[src/rtl/ex_mem_pkg.sv]
// Shared EX/MEM payload definitions: field widths, memory-op encodings and the idle payload.
// Used by ex_mem_queue and ex_mem_byp_lookup.
package ex_mem_pkg;

  localparam int EX_MEM_DATA_W  = 32;
  localparam int EX_MEM_ADDR_W  = 5;
  localparam int EX_MEM_MEMOP_W = 2;

  typedef enum logic [EX_MEM_MEMOP_W-1:0] {
    MEM_OP_NOP    = 2'd0,
    MEM_OP_LOAD   = 2'd1,
    MEM_OP_STORE  = 2'd2,
    MEM_OP_ATOMIC = 2'd3
  } mem_op_e;

  typedef struct packed {
    logic                      en;
    logic [EX_MEM_MEMOP_W-1:0] mem_op;
    logic [EX_MEM_DATA_W-1:0]  mem_wr_data;
    logic [EX_MEM_ADDR_W-1:0]  dst_addr;
    logic                      gpr_we_;
    logic [EX_MEM_DATA_W-1:0]  out;
  } ex_mem_payload_t;

  localparam ex_mem_payload_t EX_MEM_IDLE = '{
    en:          1'b0,
    mem_op:      MEM_OP_NOP,
    mem_wr_data: '0,
    dst_addr:    '0,
    gpr_we_:     1'b1,
    out:         '0
  };

  function automatic logic is_load(input logic [EX_MEM_MEMOP_W-1:0] op);
    return op == MEM_OP_LOAD;
  endfunction

endpackage

[src/rtl/ex_mem_byp_lookup.sv]
// Youngest-first GPR forwarding match over the resident EX/MEM queue entries.
// Only instantiated when EX_MEM_QUEUE_BYP_EN is defined.
module ex_mem_byp_lookup
  import ex_mem_pkg::*;
#(
  parameter int DEPTH = 2,
  parameter int PW    = (DEPTH > 1) ? $clog2(DEPTH) : 1,
  parameter int CW    = $clog2(DEPTH + 1)
) (
  input  ex_mem_payload_t [DEPTH-1:0]  ent,
  input  logic [PW-1:0]                head,
  input  logic [CW-1:0]                count,
  input  logic [EX_MEM_ADDR_W-1:0]     rd_addr,
  output logic                         hit,
  output logic                         load,
  output logic [EX_MEM_DATA_W-1:0]     data
);

  logic [DEPTH-1:0] slot_match;

  for (genvar g = 0; g < DEPTH; g++) begin : g_slot
    assign slot_match[g] = ent[g].en & ~ent[g].gpr_we_ & (ent[g].dst_addr == rd_addr);
  end

  // Walk oldest to youngest from head; later hits overwrite, so the youngest wins.
  always_comb begin
    hit  = 1'b0;
    load = 1'b0;
    data = '0;
    for (int i = 0; i < DEPTH; i++) begin
      logic [PW-1:0] s;
      s = PW'((int'(head) + i) % DEPTH);
      if (i < int'(count) && slot_match[s] && rd_addr != '0) begin
        hit  = 1'b1;
        load = is_load(ent[s].mem_op);
        data = ent[s].out;
      end
    end
  end

endmodule

[src/rtl/ex_mem_queue.sv]
// Elastic valid/ready EX/MEM queue of DEPTH payload entries with global stall/flush.
// Define EX_MEM_QUEUE_BYP_EN to add the youngest-pending-write bypass lookup port.
module ex_mem_queue
  import ex_mem_pkg::*;
#(
  parameter int DATA_W  = EX_MEM_DATA_W,
  parameter int ADDR_W  = EX_MEM_ADDR_W,
  parameter int MEMOP_W = EX_MEM_MEMOP_W,
  parameter int DEPTH   = 2
) (
  input  logic                         clk,
  input  logic                         reset,
  input  logic                         stall,
  input  logic                         flush,
  input  logic                         in_valid,
  output logic                         in_ready,
  input  logic                         in_en,
  input  logic                         in_gpr_we_,
  input  logic [MEMOP_W-1:0]           in_mem_op,
  input  logic [ADDR_W-1:0]            in_dst_addr,
  input  logic [DATA_W-1:0]            in_mem_wr_data,
  input  logic [DATA_W-1:0]            in_out,
  output logic                         out_valid,
  input  logic                         out_ready,
  output logic                         out_en,
  output logic                         out_gpr_we_,
  output logic [MEMOP_W-1:0]           out_mem_op,
  output logic [ADDR_W-1:0]            out_dst_addr,
  output logic [DATA_W-1:0]            out_mem_wr_data,
  output logic [DATA_W-1:0]            out_out,
  output logic [$clog2(DEPTH+1)-1:0]   count
`ifdef EX_MEM_QUEUE_BYP_EN
  ,
  input  logic [ADDR_W-1:0]            byp_rd_addr,
  output logic                         byp_hit,
  output logic                         byp_load,
  output logic [DATA_W-1:0]            byp_data
`endif
);

  localparam int PW = (DEPTH > 1) ? $clog2(DEPTH) : 1;
  localparam int CW = $clog2(DEPTH + 1);

  ex_mem_payload_t [DEPTH-1:0] mem;
  ex_mem_payload_t             in_pl, head_pl;
  logic [PW-1:0]               head, tail;
  logic [CW-1:0]               cnt;
  logic                        push, pop;

  function automatic logic [PW-1:0] nxt(input logic [PW-1:0] p);
    return (p == PW'(DEPTH - 1)) ? '0 : p + 1'b1;
  endfunction

  // Handshake status comes only from registered count: no out_ready -> in_ready path.
  assign in_ready  = (cnt != CW'(DEPTH));
  assign out_valid = (cnt != '0);
  assign push      = in_valid & in_ready & ~stall & ~flush;
  assign pop       = out_valid & out_ready & ~stall & ~flush;

  assign in_pl = '{
    en:          in_en,
    mem_op:      in_mem_op,
    mem_wr_data: in_mem_wr_data,
    dst_addr:    in_dst_addr,
    gpr_we_:     in_gpr_we_,
    out:         in_out
  };

  always_ff @(posedge clk or posedge reset) begin
    if (reset) begin
      head <= '0;
      tail <= '0;
      cnt  <= '0;
      for (int i = 0; i < DEPTH; i++) mem[i] <= EX_MEM_IDLE;
    end else if (!stall) begin
      if (flush) begin
        head <= '0;
        tail <= '0;
        cnt  <= '0;
        for (int i = 0; i < DEPTH; i++) mem[i].gpr_we_ <= 1'b1;
      end else begin
        if (push) begin
          mem[tail] <= in_pl;
          tail      <= nxt(tail);
        end
        if (pop) head <= nxt(head);
        cnt <= cnt + CW'(push) - CW'(pop);
      end
    end
  end

  assign head_pl         = out_valid ? mem[head] : EX_MEM_IDLE;
  assign out_en          = head_pl.en;
  assign out_gpr_we_     = head_pl.gpr_we_;
  assign out_mem_op      = head_pl.mem_op;
  assign out_dst_addr    = head_pl.dst_addr;
  assign out_mem_wr_data = head_pl.mem_wr_data;
  assign out_out         = head_pl.out;
  assign count           = cnt;

`ifdef EX_MEM_QUEUE_BYP_EN
  ex_mem_byp_lookup #(.DEPTH(DEPTH), .PW(PW), .CW(CW)) u_byp (
    .ent     (mem),
    .head    (head),
    .count   (cnt),
    .rd_addr (byp_rd_addr),
    .hit     (byp_hit),
    .load    (byp_load),
    .data    (byp_data)
  );
`endif

endmodule
[config.mk]
export PLATFORM = asap7
export DESIGN_NAME = ex_mem_queue
export DESIGN_NICKNAME = d
export VERILOG_FILES = /design/src/rtl/ex_mem_pkg.sv /design/src/rtl/ex_mem_byp_lookup.sv /design/src/rtl/ex_mem_queue.sv
export SDC_FILE = /design/constraint.sdc
export NUM_CORES = 1
export LEC_CHECK = 0
export BUFFER_PORTS_ARGS = -buffer_cell BUFx2_ASAP7_75t_R
export CAP_MARGIN = 20
export CORE_MARGIN = 1
export CORE_UTILIZATION = 59
export CORNER = WC
export CTS_BUF_LIST = BUFx8_ASAP7_75t_R
export CTS_CLUSTER_SIZE = 20
export DETAILED_ROUTE_END_ITERATION = 10
export PLACE_DENSITY = 0.84
export SYNTH_ARGS = -nofsm -noshare
export SYNTH_HDL_FRONTEND = slang
export SYNTH_SLANG_ARGS = --single-unit
[constraint.sdc]
# times in ps, capacitances in fF
create_clock -name clk -period 1565 [get_ports clk]
set_clock_uncertainty 15 [all_clocks]
set_input_delay 313 -clock clk [delete_from_list [all_inputs] [get_ports clk]]
set_output_delay 313 -clock clk [all_outputs]
set_load 10 [all_outputs]
==> results of run 1 <==
-- cell type report --
class	count	area (um^2)	share of cell area [%]
sequential	150	56.9	42.1
multi-input combinational	467	45.5	33.7
timing repair buffer	166	12.3	9.09
inverter	155	6.88	5.10
tie	150	6.56	4.86
clock buffer	18	3.15	2.33
tap	106	3.09	2.29
clock inverter	11	0.612	0.454
-- power breakdown --
group,internal (uW),total (uW),switching (uW)
clock,31.8,61.7,29.8
combinational,78.7,176,96.6
sequential,129,144,14.0
-- worst register-to-register path: cells and delay by family, from the launching register on --
| family | cells | stage delay [ps] |
|---|---|---|
| compound gates | 2 | 193 |
| simple gates | 1 | 148 |
| flops | 1 | 130 |
| buf+inv | 2 | 194 |
-- through the flow --
step	instance area (um^2)	utilization [%]	hold slack (ps)	setup slack [ps]	total power, uW
finish	135	65.7	89.0	636	382
CTS	135	65.7	88.8	641	382
global placement	131	63.8	88.0	643	319
floorplan	129	-	83.1	323	311
global route	135	65.7	90.4	616	393
detailed placement	131	63.8	88.4	636	321
-- state kept, by name, summed over array words and instances (netlist names) --
| name | cells |
|---|---|
| count | 2 |
| head | 1 |
| tail | 1 |
| mem | 146 |
-- worst min path at each step --
stage                         from        to  slack [ps]  cells after the start
after global placement    mem[105]  mem[105]          88                      2
after floorplan               tail      tail          83                      1
after global routing      mem[105]  mem[105]          90                      2
after detailed placement  mem[105]  mem[105]          88                      2
after CTS                 mem[105]  mem[105]          89                      2
final                     mem[105]  mem[105]          89                      2
-- layout by cell type (no fill, tap or decap) --
cell / n
INVx1: 159
BUFx2: 158
DFFASRHQNx1: 150
TIEHIx1: 150
AO21x1: 149
OA21x2: 146
NAND2x1: 78
OA211x2: 74
BUFx8: 18
BUFx3: 6
AND2x2: 3
AND3x1: 3
INVx4: 2
INVx2: 2
NAND2x2: 2
AO22x1: 2
NOR2x1: 2
AOI21x1: 2
INVx3: 2
BUFx5: 2
AND5x1: 1
OR3x1: 1
OAI21x1: 1
AND4x1: 1
OR4x1: 1
AO221x1: 1
INVx5: 1
-- cells by family (layout without fill, tap and decap cells) --
logic type	count (synthesis)	after routing	synth area share, %
compound gates	375	375	30.4
buf+inv	298	350	16.4
flops	150	150	46.4
other cells	1	150	0.0357
simple gates	92	92	6.71
-- metal layers --
metal | share of wire (%) | global-route usage, % | routed length, um | vias to the layer above
M1 | - | - | - | 3153
M2 | 33 | 25.0 | 767 | 4499
M3 | 49 | 21.0 | 1140 | 686
M4 | 15 | 3.66 | 344 | 97
M5 | 3.8 | 2.97 | 88 | 0
M6 | 0 | 0 | 0 | 0
M7 | 0 | 0 | 0 | -
==> results_dict.tcl, run 1 <==
set metrics [dict create \
    power_density_nw_per_um2 2830 \
    clock-sinks 150 \
    grt_max_degree 91 \
    cpMaxStageDelayCell "DFFASRHQNx1" \
    rr_startpoint "count[0]" \
    io_buffers 155 \
    drt_iter0_drc 219 \
    hold_buffers 0 \
    synth_area_leaders "DFFASRHQNx1 46%, OA21x2 12%, AO21x1 11%" \
    crit_family "buffers and inverters" \
    grt_pass1_wl_um 3720 \
    syn-cell-area_um2 123 \
    cts_tree "built" \
    path_cells "NAND2x1 > BUFx3 > OA211x2 > BUFx2" \
    grt_pass1_vias 7828 \
    synth_common_cells "153 x INVx1, 150 x DFFASRHQNx1, 149 x AO21x1, 146 x OA21x2, 115 x BUFx2" \
    finalSetupTns_ps 0 \
    crit_buf_inv 2 \
    async_reset_ff_share_pct 100 \
    die_w_um 16.4 \
    htreeDepth 4 \
    num-nets-final 1186 \
    synth_ff_type "DFFASRHQNx1" \
    ios 156 \
    cts_buffers 17 \
    routed_via_density 6.90 \
    rsz0062_at_grt "no" \
    antenna_left 0 \
    r2r_slack_ps 852 \
    drive_gt1_share_pct 37.2 \
    area_delta_synth_final_pct 10.1 \
    num_antenna_cells 0 \
    final_cells 1223 \
    cp.depth 4 \
    syn_inst 916 \
    setup_viol 0 \
    cp.required_ps 1237 \
    avgRoutedWirePerCell_um 1.92 \
    cap_violations 0 \
    synth_top_cell_area_share_pct 46.4 \
    fin_crit_sh_pct 59.4 \
    vdd_drop_max_mv 0.925 \
    post-route-drc-count 0 \
    drt-total-wl_um 2340 \
    fillers 1072 \
    clock.fmax_ghz 1.08 \
    hold_viol_final 0 \
    cts_root_buf "BUFx8" \
    track_usage_pct 10.7 \
    yosys.cell_types.count 26 \
    leakage_uw 1.21 \
    drt_pass1_iterations 4 \
    gp_congestion 0.555 \
    rows 53 \
    insertion_delay_ps 90 \
    yosysTopAreaCell "DFFASRHQNx1" \
    worstPathArrival_ps 601 \
    vias 8435 \
    relSlewSlack_pct 0.199 \
    worst_path_largest_cell_delay_ps 134 \
    ys_ff_latch 150 \
    r2r_cells 5 \
    yosys_warnings 1 \
    crit_path_end "out_out[1]" \
    core_um2 206 \
    cts_resized 0 \
    reg2reg_to "mem[22]" \
    cts_setup_buffers 0 \
    dp.cells 1194 \
    worstHoldPathType "register to register" \
    criticalPathCategory "register to output port" \
    clk_pin_slew_ps 25 \
    cp_max_fo 65 \
    synth.avg_cell_area_um2 0.134 \
    status "finished clean" \
    start_util_pct 59.6 \
    dieArea_um2 269 \
    worst_pin_slew_ps 319 \
    yosysMostFrequentCell "INVx1" \
    finalMaxSlewViolations 0 \
    startpoint "count[0]" \
    end_kind "output port" \
    clk_path_buf_depth 2 \
    hpwlAfterDp_um 1480 \
    synth-seq-area-share_pct 46.4 \
    overflow 0 \
    start_kind "register" \
    period_minus_slack_ps 929 \
    dieHeight_um 16.4 \
]
(Power assumes the default switching activity.)
==> inputs of run 2 (changes only) <==
Settings changed: CORE_UTILIZATION 59 to 53, PLACE_DENSITY 0.84 to 0.8.
Clock period 1565 ps to 771 ps, I/O delays scaled along.
==> results_dict.tcl, run 2 (synthesis results as in run 1) <==
set metrics [dict create \
    drive_gt1_share_pct 38.0 \
    vias 8490 \
    hold_path_end "mem[92]" \
    cts_setup_buffers 0 \
    worstHoldPathType "primary input to register" \
    ios 156 \
    power.total_uw 783 \
    grt_pass1_wl_um 3900 \
    routed_via_density 6.87 \
    grt_pass1_vias 7908 \
    htreeDepth 4 \
    cts_root_buf "BUFx8" \
    hold_path_startpoint "in_out[19]" \
    num_antenna_cells 0 \
    fillers 1227 \
    r2r_cells 5 \
    reg2reg_to "mem[135]" \
    rr_startpoint "count[0]" \
    insertion_delay_ps 90 \
    post-route-drc-count 0 \
    cts_resized 0 \
    dieArea_um2 296 \
    cp.required_ps 602 \
    dieHeight_um 17.2 \
    cts_buffers 17 \
    mostFrequentLayoutCell "BUFx2" \
    vdd_drop_max_mv 1.87 \
    hold_buffers 0 \
    period_minus_slack_ps 693 \
    power_density_nw_per_um2 5750 \
    hpwlAfterDp_um 1570 \
    status "finished clean" \
    worstPathArrival_ps 523 \
    gp_congestion 0.540 \
    track_usage_pct 9.97 \
    final_cell_mix "158 x BUFx2, 154 x INVx1, 150 x DFFASRHQNx1, 150 x TIEHIx1, 149 x AO21x1" \
    largest_reg_flops 146 \
    overflow 0 \
    cts_tree "built" \
    setup_viol 0 \
    largest-register "mem" \
    clk_path_buf_depth 2 \
    rows 56 \
    drt-total-wl_um 2430 \
    grt_max_degree 84 \
    clk_pin_slew_ps 25 \
    area_delta_synth_final_pct 11.1 \
    hold_viol_final 0 \
    min_path_cells 2 \
    cap_violations 0 \
    criticalPathCategory "register to output port" \
    finalSetupTns_ps 0 \
    worst_pin_slew_ps 258 \
    r2r_slack_ps 254 \
    start_util_pct 53.4 \
    leakage_uw 1.24 \
    clock-sinks 150 \
    drt_pass1_iterations 3 \
    end_kind "output port" \
    relSlewSlack_pct 19.2 \
    core_um2 229 \
    drt_iter0_drc 223 \
    fin_crit_sh_pct 89.8 \
    whs_ps 83.5 \
    antenna_left 0 \
    die_w_um 17.2 \
    io_buffers 155 \
    avgRoutedWirePerCell_um 1.97 \
    num-nets-final 1190 \
    cp_max_fo 54 \
    clock.fmax_ghz 1.44 \
    finalMaxSlewViolations 0 \
    rsz0062_at_grt "no" \
    start_kind "register" \
]
==> run 2: layer usage <==
metal	part of all wire, %	vias up	GRT usage [%]	routed length [um]
M6	0	0	0	0
M4	12	98	3.07	290
M5	3.2	0	2.53	77
M2	35	4633	23.4	843
M1	-	3163	-	-
M3	50	596	19.9	1220
M7	0	-	0	0
==> run 2: layout make-up <==
type                    instances  area (um^2)  area share (%)
inverters                     155         6.91            5.07
flip-flops and latches        150         56.9            41.8
clock buffers                  19         3.32            2.44
well taps                     112         3.27            2.40
repair buffers                170         12.9            9.51
multi-input cells             467         45.5            33.4
clock inverters                12        0.758           0.557
tie cells                     150         6.56            4.82
==> run 2: worst max-delay path by stage <==
stage,from,to,depth (start not counted)
after detailed placement,head,out_mem_op[1],4
final,head,out_out[1],4
after global placement,head,out_mem_op[0],4
after CTS,count[0],out_mem_wr_data[8],4
after floorplan,reset,mem[105],1
after global routing,head,out_out[1],4
==> run 2: critical path, stage by stage (launching register included) <==
cell and delay [ps]:
DFFASRHQNx1 135, BUFx5 104, NAND2x1 34, OA211x2 64, BUFx2 58
==> run 2: power by group <==
part / switching [uW] / internal (uW) / leakage (uW)
combinational: 198 / 160 / 0.779
clock: 64.1 / 68.6 / 0.0726
sequential: 28.5 / 262 / 0.387
==> run 2: through the flow <==
step                worst slack (ps)  cells  area (um^2)  util [%]
finish                          78.3   1235          136      59.4
global placement                 195   1204          132      57.6
floorplan                        143   1065          129         -
CTS                             94.6   1235          136      59.4
detailed placement               196   1204          132      57.6
global route                    64.1   1235          136      59.4
==> inputs of run 3 (changes only) <==
--- a/config.mk
+++ b/config.mk
@@ -8,11 +8,13 @@
 export BUFFER_PORTS_ARGS = -buffer_cell BUFx2_ASAP7_75t_R
 export CAP_MARGIN = 20
+export CELL_PAD_IN_SITES_DETAIL_PLACEMENT = 1
+export CELL_PAD_IN_SITES_GLOBAL_PLACEMENT = 1
 export CORE_MARGIN = 1
-export CORE_UTILIZATION = 53
+export CORE_UTILIZATION = 42
 export CORNER = WC
 export CTS_BUF_LIST = BUFx8_ASAP7_75t_R
 export CTS_CLUSTER_SIZE = 20
 export DETAILED_ROUTE_END_ITERATION = 10
-export PLACE_DENSITY = 0.8
+export PLACE_DENSITY_LB_ADDON = 0.1
 export SYNTH_ARGS = -nofsm -noshare
 export SYNTH_HDL_FRONTEND = slang
==> constraint.sdc (replaced) <==
# times in ps, capacitances in fF
create_clock -name clk -period 771 [get_ports clk]
set_clock_uncertainty 15 [all_clocks]
set_input_delay 231.3 -clock clk [delete_from_list [all_inputs] [get_ports clk]]
set_output_delay 231.3 -clock clk [all_outputs]
set_load 10 [all_outputs]
==> results_dict.tcl, run 3 (synthesis results as in run 1) <==
set metrics [dict create \
    status "complete, but fails checks" \
    violations "max-slew violations" \
    clk_path_buf_depth 2 \
    seqCellArea_um2 56.9 \
    leakage_uw 1.25 \
    min_path_cells 1 \
    dp.cells 1218 \
    num_antenna_cells 0 \
    post-route-drc-count 0 \
    insertion_delay_ps 92 \
    multi_input_area_um2 45.5 \
    drt-total-wl_um 2680 \
    grt_pass1_wl_um 4170 \
    setup_viol 0 \
    drt_pass1_iterations 3 \
    worstPathArrival_ps 492 \
    worst_pin_slew_ps 329 \
    die_w_um 19.1 \
    cts_setup_buffers 0 \
    drive_gt1_share_pct 38.2 \
    ios 156 \
    r2r_cells 5 \
    io_buffers 155 \
    clock-sinks 150 \
    cts_buffers 17 \
    fillers 1958 \
    area_delta_synth_final_pct 11.7 \
    final_cell_mix "159 x BUFx2, 153 x INVx1, 150 x DFFASRHQNx1, 150 x TIEHIx1, 149 x AO21x1" \
    cts_root_buf "BUFx8" \
    criticalPathCategory "register to output port" \
    core_um2 285 \
    antenna_left 0 \
    track_usage_pct 9.02 \
    end_kind "output port" \
    grt_max_degree 113 \
    rows 62 \
    finalSetupTns_ps 0 \
    relSlewSlack_pct -2.67 \
    htreeDepth 4 \
    avgRoutedWirePerCell_um 2.14 \
    overflow 0 \
    cts_tree "built" \
    power_density_nw_per_um2 5730 \
    fin_area_um2 137 \
    num-nets-final 1192 \
    hold_viol_final 0 \
    start_util_pct 43.1 \
    vias 8489 \
    worstHoldPathType "register to register" \
    cp_max_fo 41 \
    dieArea_um2 364 \
    clk_pin_slew_ps 25 \
    mostFrequentLayoutCell "BUFx2" \
    vdd_drop_max_mv 1.92 \
    r2r_slack_ps 227 \
    grt_pass1_vias 8213 \
    clock.fmax_ghz 1.35 \
    finalMaxSlewViolations 25 \
    dieHeight_um 19.1 \
    drt_iter0_drc 245 \
    hpwlAfterDp_um 1650 \
    largest-register "mem" \
    hold_path_startpoint "tail" \
    rr_startpoint "count[0]" \
    cap_violations 0 \
    gp_congestion 0.522 \
    start_kind "register" \
    routed_via_density 6.80 \
    cp.required_ps 525 \
    final_util_pct 48.1 \
    reg2reg_to "mem[87]" \
    period_minus_slack_ps 739 \
    place_area_um2 133 \
    rsz0062_at_grt "no" \
    fin_crit_sh_pct 95.8 \
    final_cells 1249 \
    hold_path_end "tail" \
    largest_reg_flops 146 \
]
## run 3: cell count changes in the layout (fill, tap and decap cells not counted), sizes merged
cell / previous run / this run
BUF: 189 / 190
INV: 167 / 168
## run 3: worst max-delay path by stage
stage / start / to / slack, ps / cells past startpoint
CTS: count[0] / out_mem_wr_data[31] / 16 / 4
finish: count[0] / out_mem_wr_data[28] / 32 / 4
global placement: count[0] / out_mem_wr_data[31] / 123 / 4
global route: count[0] / out_mem_wr_data[27] / 6 / 4
floorplan: reset / mem[105] / 66 / 1
detailed placement: count[0] / out_mem_wr_data[31] / 120 / 4
## run 3: cell type report
| cell class | instances | share of cell area, % |
|---|---|---|
| timing repair buffer | 172 | 9.68 |
| tie | 150 | 4.79 |
| multi-input combinational | 467 | 33.3 |
| sequential | 150 | 41.5 |
| clock inverter | 13 | 0.745 |
| inverter | 155 | 5.05 |
| clock buffer | 18 | 2.30 |
| tap | 124 | 2.64 |
## run 3: what timing repair did
action | CTS | global route
gates resized for setup | 0 | 1
hold buffers | 0 | 0
endpoints found under the setup margin | 0 | 21
## run 3: metal layers
layer  global-route usage [%]  share of wire [%]  wire, um
M2                       20.4                 40      1070
M3                       18.2                 49      1310
M4                       2.76                7.3       195
M5                       2.75                3.8       101
M6                          0                  0         0
M7                          0                  0         0
## run 3: per-stage QoR
step / setup WS (ps) / total power [uW] / hold slack (ps)
6_report: 32.3 / 785 / 89.7
2_1_floorplan: 66.3 / 628 / 83.1
3_5_place_dp: 120 / 654 / 89.7
3_3_place_gp: 123 / 651 / 89.9
4_1_cts: 15.8 / 790 / 90.2
5_1_grt: 5.90 / 813 / 94.6
## run 3: report_power, final
group	internal, uW	switching, uW	total [uW]
Combinational	160	197	358
Sequential	262	27.6	290
Clock	67.3	69.9	137
Total	490	294	785
## run 3: worst max-delay path, stage by stage (launching register included)
cell         delay, ps
DFFASRHQNx1        133
NAND2x1             40
BUFx3               81
OA211x2             68
BUFx2               62
